[src/rtl/piso_serial_tx.sv]
// Parallel-in, serial-out framing transmitter: start bit, data LSB-first, optional parity, stop bit.
// Each bit is held for BIT_CYCLES clocks; the line is registered and idles high.
module piso_serial_tx #(
   parameter int unsigned WIDTH      = 4,
   parameter int unsigned BIT_CYCLES = 1,
   parameter int unsigned PARITY_EN  = 1,
   parameter int unsigned PARITY_ODD = 0
) (
   input  logic             clk,
   input  logic             reset,
   input  logic [WIDTH-1:0] data_in,
   input  logic             load_valid,
   output logic             load_ready,
   output logic             serialout,
   output logic             busy,
   output logic             done
);

   localparam int unsigned   CW        = (BIT_CYCLES > 1) ? $clog2(BIT_CYCLES) : 1;
   localparam int unsigned   IW        = (WIDTH > 1) ? $clog2(WIDTH) : 1;
   localparam logic [CW-1:0] CycLast   = CW'(BIT_CYCLES - 1);
   localparam logic [IW-1:0] IdxLast   = IW'(WIDTH - 1);
   localparam logic          ParOdd    = (PARITY_ODD != 0);
   localparam logic          HasParity = (PARITY_EN != 0);

   typedef enum logic [2:0] {StIdle, StStart, StData, StParity, StStop} state_t;

   state_t           state;
   logic [CW-1:0]    cyc;
   logic [IW-1:0]    idx;
   logic [WIDTH-1:0] shreg;
   logic [WIDTH-1:0] shifted;
   logic             par;
   logic             bit_end;

   assign load_ready = (state == StIdle) && !reset;
   assign bit_end    = (cyc == CycLast);
   assign shifted    = shreg >> 1;

   // Outputs are registered alongside the state so the line changes one clock after each decision.
   always_ff @(posedge clk or posedge reset) begin
      if (reset) begin
         state     <= StIdle;
         cyc       <= '0;
         idx       <= '0;
         shreg     <= '0;
         par       <= 1'b0;
         serialout <= 1'b1;
         busy      <= 1'b0;
         done      <= 1'b0;
      end else begin
         done <= 1'b0;
         if (state != StIdle) begin
            cyc <= bit_end ? '0 : cyc + CW'(1);
         end
         case (state)
            StIdle: begin
               if (load_valid && load_ready) begin
                  shreg     <= data_in;
                  par       <= (^data_in) ^ ParOdd;
                  state     <= StStart;
                  serialout <= 1'b0;
                  busy      <= 1'b1;
                  cyc       <= '0;
               end
            end
            StStart: begin
               if (bit_end) begin
                  state     <= StData;
                  idx       <= '0;
                  serialout <= shreg[0];
               end
            end
            StData: begin
               if (bit_end) begin
                  shreg <= shifted;
                  if (idx == IdxLast) begin
                     if (HasParity) begin
                        state     <= StParity;
                        serialout <= par;
                     end else begin
                        state     <= StStop;
                        serialout <= 1'b1;
                     end
                  end else begin
                     idx       <= idx + IW'(1);
                     serialout <= shifted[0];
                  end
               end
            end
            StParity: begin
               if (bit_end) begin
                  state     <= StStop;
                  serialout <= 1'b1;
               end
            end
            StStop: begin
               if (bit_end) begin
                  state <= StIdle;
                  busy  <= 1'b0;
                  done  <= 1'b1;
               end
            end
            default: state <= StIdle;
         endcase
      end
   end

endmodule

[config.mk]
export PLATFORM = ihp-sg13g2
export DESIGN_NAME = piso_serial_tx
export DESIGN_NICKNAME = d
export VERILOG_FILES = /design/src/rtl/piso_serial_tx.sv
export SDC_FILE = /design/constraint.sdc
export NUM_CORES = 1
export LEC_CHECK = 0
export ABC_AREA = 1
export BUFFER_PORTS_ARGS = -buffer_cell sg13g2_buf_4
export CORE_AREA = 20 20 83 86
export CTS_CLUSTER_SIZE = 5
export DETAILED_ROUTE_END_ITERATION = 12
export DIE_AREA = 0 0 103 106
export PLACE_DENSITY = 0.56
export SETUP_SLACK_MARGIN = 0.5
export SLEW_MARGIN = 25
export SYNTH_ARGS = -nofsm -noshare
export SYNTH_HDL_FRONTEND = slang
export SYNTH_SLANG_ARGS = --single-unit
[constraint.sdc]
create_clock -name clk -period 1.4 [get_ports clk]
set_input_delay 0.21 -clock clk [delete_from_list [all_inputs] [get_ports clk]]
set_output_delay 0.21 -clock clk [all_outputs]
set_load 0.01 [all_outputs]
==> out/summary.md, run 1 <==
The number of levels the H-tree was split into is 1, and the total CTS buffers is 3. For the headroom to the max-slew limit, the log shows 0.9091. The tools report the start point of the critical path as state[0]. Timing would allow up to 1061 MHz. For the I/O pin count, the log shows 11. Synthesis produced 92 cells.

The number of vias in the routed layout is 686. In the detailed route, the total length drawn on Metal3 is 1.038 mm. The congestion estimate from routability-driven global placement came to 0.4904.

The tree is rooted in a buf_2. The delay of the slowest critical-path stage is 0.23 ns. The count of state elements after synthesis is 14, and the utilization after layout is 0.4591. The run gives 3774 sq um as the area of the core. The number of routed nets with antenna violations is 0, and the combined global-route utilization of all metal layers is 0.03362.

Setup violations remaining at the end of the flow were counted as 0. The final hold violation count came out at 0. Together, buffers and inverters on the worst path number 2.

The tools report the minimum setup slack in the final design as 0.4572 ns. Detailed placement ended at an HPWL of 1.697 mm. The startpoint identified for the worst hold timing path is data_in[3]. In this run the cell area of the synthesized design comes to 1325 sq um. Of all nets on the critical path, the largest fanout is 8. At the end of the flow, the number of nets in the layout was 132. Sequential element share of the synthesized area: 0.5178. The Metal3 track demand over resource came out at 0.05234. The standard-cell row count came out at 16. In this run the deepest clock path goes through 2 buffers.

Summed over all layers, the routed wires come to 2.400 mm. IR analysis of the VDD net gives a maximum drop of 6.726 mV. After routing the design area is 1733 sq um.

Post-detailed-route DRC marker count: 0. Counting every sink on the clock net gives 14. Family of cells with the greatest summed delay on the critical path: simple AND/OR/NAND/NOR gates.

Dividing the detail-routed via count by the number of cells gives 5.532. The proportion of layout cells with a drive suffix above 1 works out to 0.2984. The die height was 106 um. The critical path in this run is classified as flop to flop. The Metal2 global-route usage is 0.08736. Before antenna repair, the detailed router went through 4 iterations. The run gives 3.996 mm as the first-pass GRT wire length.

For the number of max-fanout violations in the final report, the log shows 0. The run gives 0.18 ns as the clock network latency to the later pin of the worst-skew pair. The commonest non-fill, non-tap cell in the layout is nand2_1. Setup TNS: 0 ns.

Dividing the detail-routed wire length by the instance count gives 19.35 um. The number of port buffers is 10, and the initial core utilization is 0.3510. The period utilization came out at 0.6734. Setup repair after global routing could not meet its margin everywhere. After the flow finishes, the layout carries non-filler instances totaling 124.

Post-cts hold buffer count: 0. The run gives 10920 sq um as the area of the die. The logs give 1 for the number of synthesis warnings and 0 for the number of max-slew violations in the final report. The run gives 0 as the Metal4 global-route usage.

Summed over all layers, the global routing overflow is 0. Area added between synthesis and finish: 30.82%. For the pin with the worst max-slew slack, the measured transition is 0.2279 ns. The tools report the placed standard-cell area as 1510 sq um. The tools report the tapcell count as 0.

The run finished with clean final reports. The top-area cell type share of the netlist area came out at 0.5178. In this run the critical register-to-register path is launched from state[0].

The leakage power summed over all cells was 0.1353 uW. In the layout the commonest cells are nand2_1, buf_1. The first routing iteration left 76 violations. After clock tree synthesis, the clock-pin slew on the worst setup and hold paths is 0.08 ns. The library cell contributing the largest single delay on the critical path is dfrbpq_2.

The worst slack after detailed placement was 0.3925 ns; the number of cells in the design after placement was 105. Metal2 is the most crowded layer. Largest net degree at the start of global routing: 9.

Dividing the synthesized area by the synthesized cell count gives 14.40 sq um. The run gives 1.00 ns as the endpoint arrival time on the critical path. The setup check on the worst reg-to-reg path leaves a slack of 0.46 ns. The worst setup path is launched from a flop. dfrbpq_1 takes more of the synthesized area than any other cell.

The antenna cell count is 0, and the x dimension of the die is 103 um. The final critical delay including setup and external delays is 0.9428 ns. Max-cap violations in this run came to 0. The number of global-route vias before repair came out at 683.

The tools report the setup skew after layout as 0.007809 ns. The initial antenna violation count is 0. Traced cell by cell, the critical path runs through nor2_2 > nand2_2 > buf_4 > inv_2 > nand2_2 > nand3_1 > nand2_1 > nand2_1. Routed length on Metal4: 60 um. By area the synthesized netlist is led by dfrbpq_1, nand2_1, o21ai_1. The tools report the post-synthesis cell type count as 15. TritonCTS built the clock tree. For this design the ratio of total power to cell area is 937.3 nW/um^2. Synthesis produced a netlist with a net count of 99.

The Metal2 routed wirelength after detailed routing is 1.300 mm. The worst min-delay path class was input pin to flop. STA puts the critical path data required time at 1.46 ns. The worst setup path is captured at a flop.
## where the power goes
part / internal, uW / switching, uW
combinational: 316 / 348
sequential: 768 / 63.8
clock: 51.1 / 77.4
## registers in the layout (all words and copies together), names as in the netlist
name       cells
busy           1
cyc            1
done           1
idx            2
par            1
serialout      1
shreg          4
state          3
## synthesized netlist by cell type
cell type  number
a21oi_1         5
nand3_1         4
o21ai_1        11
nor2_2          1
nor2b_1         1
nand3b_1        1
inv_1          15
dfrbpq_1       14
xnor2_1         4
nor4_1          1
nor2_1          9
nand2_1        20
nand4_1         4
nor3_1          1
nand2_2         1
## repair_timing
| item | CTS | global route |
|---|---|---|
| resized for setup | 9 | 11 |
| setup endpoints to repair | 11 | 12 |
| setup buffers | 12 | 3 |
| pin swaps | 6 | 6 |
## cells by family after synthesis
logic type	Yosys count	synth area share
buffers and inverters	15	0.06164
flip-flops	14	0.5178
AO/OA/AOI/OAI	16	0.1096
AND/OR/NAND/NOR	43	0.2671
XOR/XNOR	4	0.04384
## tightest hold or removal path: cells and delay by family
kind / cells / cell delay, ns
buffers and inverters: 1 / 0.06
and+or+nand+nor: 1 / 0.04
AOI/OAI and AO/OA: 1 / 0.04
## area by class of cell
class,instances,area (sq um)
fill,241,2041
sequential,14,691.3
multi-input combinational,63,593.3
timing repair buffer,28,306.6
inverter,15,107.1
clock buffer,4,34.47
## final timing paths
kind | end | cells after the start
worst max-delay path | state[0] | 8
worst min-delay path | shreg[3] | 3
worst max register to register | state[0] | 8
worst min register to register | idx[0] | 2
max in group asynchronous | idx[0] | 3
min in group asynchronous | state[1] | 2
## stage by stage
step | hold WS [ns] | total power [uW]
final | 0.1951 | 1624
after global routing | 0.1799 | 1742
after CTS | 0.1880 | 1562
after detailed placement | 0.2930 | 1322
after global placement | 0.2950 | 1316
after floorplan | 0.2692 | 1165
## metal layers
metal	part of all wire	up-vias
Metal5	0	-
Metal4	0.025	0
Metal3	0.43	17
Metal2	0.54	295
Metal1	-	374
Power figures use the tool's default switching activity.
==> run 2: changes to the inputs <==
Settings changed: ABC_AREA 1 to 0, PLACE_DENSITY 0.56 to 0.6.
Clock period 1.4 ns to 1 ns, I/O delays scaled along.
==> out/summary.md, run 2 <==
In this run the cell area measured after placement is 1620 sq um. In this run the standard cell core region covers 3774 sq um. Counting distinct cell types in the post-synthesis netlist gives 27. The startpoint identified for the worst hold timing path is data_in[3].

The Metal2 routed wirelength after detailed routing was 1.697 mm. For the worst-skew pair, the clock arrives at the later sink with an insertion delay of 0.18 ns. The setup TNS is 0 ns.

Dividing the detail-routed wire length by the instance count gives 24.81 um. A synthesized cell averages 18.53 sq um. The largest registers in the layout are shreg (4), state (3), idx (2).

By area, the combinational part of the netlist is dominated by simple AND/OR/NAND/NOR gates. The combined global-route utilization of all metal layers came out at 0.03689. Synthesis produced 79 cells. The run gives 1.02 ns as the endpoint arrival time on the critical path. After synthesis, the most frequently instantiated cells are dfrbpq_1, nor2_1, mux2_1. The run gives 3 as the total CTS buffers. The die is 103 um wide.

The die covers 10920 sq um. Counting instances, the worst hold path has a depth of 3. For the standard-cell row count, the log shows 16.

In this run the worst hold path is classified as input pin to flop. For the count of TritonRoute iterations in the first routing pass, the log shows 4. For the worst flop-to-flop path, the logic depth is 5.

The top-area cell type share of the netlist area came out at 0.4684. Counting I/O delays and the setup requirement, the final critical path takes 0.9535 ns. The I/O pin count was 11; the required time of the critical path was 1.07 ns. Port buffering added 10 buffers. Leaving out fill and tap cells, the most frequent cell in the layout is buf_1.

The post-synthesis simple-gate area fraction was 0.2107. In this run the critical register-to-register path is captured at shreg[1]. In this run the vertical extent of the chip is 106 um. The headroom to the max-slew limit came out at 0.9304. Summed over all instances, the cell type with the most area after synthesis is dfrbpq_1. The number of max-slew violations in the final report is 0, and the clock-pin slew on the worst setup and hold paths is 0.08 ns.

The final layout contains 125 nets. In this run, the number of DRC markers left after iteration 0 of detailed routing was 51. The area added between synthesis and finish came out at 33.46%.

Across all layers, the routed design uses 680 vias. The first global-routing pass estimated 4.442 mm of wire. The design received a total of 0 well taps at floorplan. Timing would allow up to 1049 MHz. The tools report the number of routed nets with antenna violations as 0. In the routed layout, each cell is associated on average with a via count of 5.812.

The tools report the clock sink total as 14. The number of levels the H-tree was split into is 1, and the final routed wirelength across all metal layers is 2.903 mm. The xor and xnor area share after synthesis is 0.03966, and the number of flip-flops in the largest register is 4.

At the pin with the least slew margin, the transition time is 0.1744 ns. Setup repair after global routing could not meet its margin everywhere. The antenna cell count came out at 0.

The startpoint identified for the worst register-to-register timing path is state[1]. After global routing the overflow that remains totals 0. The top cell types in the final layout, fill and taps aside, are buf_1, dfrbpq_1, buf_4, buf_8, mux2_1. The final hold violation count is 0, and the initial antenna violation count is 0. The tools report the kind of end point of the critical path as a flop. The logs give 86 for the net count of the mapped netlist and 0 for the count of max-cap constraint violations. After detailed routing, the Metal3 layer carries 1.187 mm of wire. The finished cells cover 1954 sq um. The run gives 0.4684 as the sequential element share of the synthesized area.

The run finished with clean final reports. The share of the synthesized area in compound gates (AO/OA/AOI/OAI) was 0.07428; the routed length on Metal4 was 19 um. In the post-synthesis netlist, the cell with the most instances is dfrbpq_1. The largest fanout on the critical path was 5.

The proportion of layout cells with a drive suffix above 1 was 0.4444. The worst hold path terminates at shreg[3]. The run gives 729 as the number of global-route vias before repair. Yosys attributes the largest share of cell area to dfrbpq_1, mux2_1, nor2_1. In this run the power density over the cells is 1364 nW/um^2. The worst setup path is launched from a flop.

The tools report the routability congestion estimate from global placement as 0.4866. The tools report the leakage power summed over all cells as 0.1286 uW. For the number of max-fanout violations in the final report, the log shows 0. In this run the cell area of the synthesized design comes to 1464 sq um. Entering global routing, the biggest net connects 9 pins.

The detailed-placement wirelength estimate was 1.756 mm. The critical path is of the flop to flop type. The top layer used by detailed routing is Metal4. The largest vdd supply drop was 9.885 mV. The cell sitting at the root of the clock tree is a buf_2. The register name with the most flops is shreg.

The total power consumption of the routed design is 2665 uW, and the buffer levels on the longest clock path is 2. TritonCTS built the clock tree. The number of synthesis warnings is 1, and the mux share of post-synthesis cell area is 0.1140. The period utilization was 0.9535. The post-detailed-route DRC marker count is 0, and the setup skew after layout is 0.007851 ns.

The logs give 0.3880 for the initial core utilization and 0.05 ns for the minimum setup slack among reg-to-reg paths. The setup-violating endpoint count in the final report is 0. The main flop type after synthesis is dfrbpq_1.

After synthesis the netlist holds a flip-flop and latch count of 14.
==> run 2: changes by cell type after synthesis, sizes merged, moves of 3 or more <==
cell,before,now
a21oi,5,2
nand2b,0,3
nand2,21,6
inv,15,5
nand3,4,1
nand4,4,0
mux2,0,9
o21ai,11,5
nor3,1,5
a22oi,0,3
buf,0,4
==> run 2: timing repair <==
item,CTS,global route
endpoints found under the setup margin,18,18
pin swaps,4,7
hold buffers,0,0
setup buffers,16,5
gates resized for setup,13,15
==> run 2: routing by layer <==
metal / track usage / vias up
Metal5: 0 / -
Metal4: 0 / 0
Metal3: 0.05892 / 10
Metal2: 0.09379 / 313
Metal1: - / 357
==> run 2: critical path, stage by stage, from the launching register on <==
cell      delay [ns]
dfrbpq_2        0.24
buf_2           0.09
nand2b_2        0.06
nor2_2          0.13
mux2_2          0.21
mux2_1          0.11
==> run 2: cell type report <==
class | count | area [sq um]
Multi-Input combinational cell | 56 | 702.2
Timing Repair Buffer | 38 | 477.2
Inverter | 5 | 45.36
Clock buffer | 4 | 34.47
Fill cell | 215 | 1820
Sequential cell | 14 | 694.9
==> run 2: cells by family (layout without fill, tap and decap cells) <==
logic type / after synthesis / in the layout
AND/OR/NAND/NOR: 32 / 32
flip-flops: 14 / 14
AO/OA/AOI/OAI: 11 / 11
multiplexers: 9 / 9
buffers and inverters: 9 / 47
XOR/XNOR: 4 / 4
==> run 2: worst max-delay path by stage <==
stage | startpoint | to | slack, ns
after global placement | state[1] | shreg[3] | 0.1
after floorplan | state[0] | shreg[2] | 0.17
after CTS | state[1] | load_ready | 0.09
final | state[1] | shreg[1] | 0.05
after detailed placement | state[1] | shreg[3] | 0.09
after global routing | state[0] | par | 0.01
==> run 2: through the flow <==
step	instances	setup slack, ns	util	hold WS (ns)
6_report	117	0.04649	0.5178	0.1580
5_1_grt	117	0.01351	0.5178	0.1644
4_1_cts	112	0.08616	0.4899	0.1436
3_5_place_dp	92	0.09500	0.4293	0.2963
3_3_place_gp	92	0.09620	0.4293	0.2932
2_1_floorplan	79	0.1706	-	0.2551
==> run 2: where the power goes <==
| group | switching, uW | internal [uW] |
|---|---|---|
| Clock | 113 | 71.6 |
| Combinational | 515 | 750 |
| Sequential | 123 | 1090 |
==> run 3: changes to the inputs <==
Settings changed: BUFFER_PORTS_ARGS -buffer_cell sg13g2_buf_4 to -buffer_cell sg13g2_buf_2, SLEW_MARGIN 25 to 0.
==> out/summary.md, run 3 (synthesis results as in run 2) <==
The run gives 3774 sq um as the area of the core. The logs give 0 for the initial antenna violation count and 0 for the number of routed nets with antenna violations. The library cell contributing the largest single delay on the critical path is dfrbpq_2. In the layout the commonest cells are buf_2, buf_1, dfrbpq_1, nor2_2, mux2_1.

Combined global-route utilization of all metal layers: 0.03111. Dividing the detail-routed wire length by the instance count gives 21.10 um. The number of buffers and inverters on the critical path is 0. Clock tree synthesis found a total of 14 sinks.

The run finished with clean final reports. The worst register-to-register path begins at state[0]. In the final layout, the registers with the most flip-flops are shreg (4), state (3), idx (2).

In this run, the number of DRC markers left after iteration 0 of detailed routing was 42. The number of port buffers works out to 10. STA classifies the critical path endpoint as a flop. Final hold analysis gives a worst-case slack of 0.1658 ns.

The family of cells with the greatest summed delay on the critical path was multiplexers. The proportion of layout cells with a drive suffix above 1 was 0.5000; the detailed-placement wirelength estimate was 1.747 mm. The most critical setup path has its startpoint at state[0].

Setup repair after global routing could not meet its margin everywhere. TritonCTS created 3 clock buffers. The first global-routing pass estimated 3.744 mm of wire. The library cell used most frequently in the layout, excluding fill and tap cells, is buf_2.

The die covers 10920 sq um. The tools report the final hold violation count as 0. Routability-driven placement finished with a final weighted congestion of 0.4970. The critical path goes through nand2b_2 > nor2_2 > mux2_2 > mux2_1. STA puts the critical path data required time at 1.07 ns. In the final routing, the length of wire on Metal2 measures 1.308 mm.

In this run the worst hold path is classified as input pin to flop. Number of nets in the layout: 120. The tools report the initial core utilization as 0.3880.

For flop-to-flop paths, the worst setup slack is 0.1 ns. Max-cap violations in this run came to 0. For this design, the CTS-stage hold fixing added 0 buffers. Number of levels the H-tree was split into: 1. Slew at the pin closest to its max-slew limit: 0.1806 ns. TritonCTS built the clock tree. The leakage power summed over all cells came out at 0.1326 uW.

The tools report the setup TNS as 0 ns. Global routing finished with a remaining overflow of 0. The first detailed-routing pass took 4 iterations.

The period utilization came out at 0.9015. The total power divided by cell area is 1344 nW/um^2. The startpoint identified for the worst hold timing path is data_in[3]. For this run, the slowest stage of the critical path takes 0.23 ns.

The die height is 106 um. Across the VDD grid, the largest voltage drop is 11.31 mV. The worst setup path is launched from a flop. The register name with the most flops is shreg.

Derived from the worst setup path, the maximum achievable clock frequency is 1109 MHz. For the final-layout fill cell count, the log shows 218. The run gives 16 as the standard-cell row count. The headroom to the max-slew limit came out at 0.9280. The I/O pin count was 11. Number of vias in the routed layout: 625.

The number of global-route vias before repair was 677; the clock-pin slew on the worst setup and hold paths was 0.08 ns. For the clock network latency to the later pin of the worst-skew pair, the log shows 0.18 ns. Measured along the x axis, the die boundary spans 103 um.

The design received a total of 0 well taps at floorplan. Setup violations remaining at the end of the flow were counted as 0. Antenna cell count: 0.

Between clock sinks in the finished design, the worst skew comes to 0.009276 ns. The largest fanout on the critical path is 5, and the largest net degree at the start of global routing is 9. The final critical delay including setup and external delays is 0.9015 ns, and the number of vias per cell after detailed routing is 5.580. The number of max-slew violations in the final report is 0. The area added between synthesis and finish was 28.13%; the endpoint arrival time on the critical path was 0.97 ns. The final layout contains routed wiring with a total length of 2.363 mm. No sink is reached through more buffers than the 2 on the longest clock path.

After detailed routing, the number of remaining DRC violations is 0. The number of flip-flops in the largest register was 4. The routed length on Metal4 was 8 um. The number of max-fanout violations in the final report came out at 0.

Clock tree synthesis selected as its root buffer the cell buf_2. The type of the setup path with the least slack was flop to flop. Wire segments on Metal3 add up to 1.046 mm in the final route.
==> run 3: repair_timing <==
action / CTS / global route
hold endpoints to repair: 0 / 0
pin swaps: 7 / 5
setup buffers: 16 / 1
setup endpoints to repair: 18 / 18
gates resized for setup: 19 / 5
==> run 3: path summary, 6_finish.rpt <==
check,to,cells after the start
max,shreg[2],4
min,shreg[3],3
max reg2reg,shreg[2],4
min reg2reg,shreg[3],2
max in group asynchronous,shreg[3],3
min in group asynchronous,state[0],2
==> run 3: power breakdown <==
part | switching, uW | internal (uW)
combinational | 472 | 675
sequential | 109 | 1090
clock | 109 | 71.5
==> run 3: tightest hold or removal path, cell delays in order <==
cell     delay, ns
buf_2         0.07
nand3_1       0.05
o21ai_1       0.04
==> run 3: area by class of cell <==
cell class                 count  area (sq um)  area share
clock buffer                   4         34.47     0.01838
inverter                       5         43.55     0.02321
sequential                    14         693.1      0.3694
timing repair buffer          33         391.9      0.2089
multi-input combinational     56         713.1      0.3801
==> run 3: metal layers <==
layer   track usage  share of wire
Metal2      0.07678           0.55
Metal3      0.05135           0.44
Metal5            0              0
Metal4            0         0.0034
==> run 3: stage by stage <==
stage               instance area, sq um  cells  setup slack (ns)  power (uW)    util
detailed placement                  1559     91           0.09391        2036  0.4130
finish                              1876    112           0.09850        2522  0.4971
global placement                    1559     91            0.1023        2027  0.4130
global route                        1876    112           0.04323        2655  0.4971
floorplan                           1539     79            0.1706        1979       -
CTS                                 1854    111            0.1060        2495  0.4913
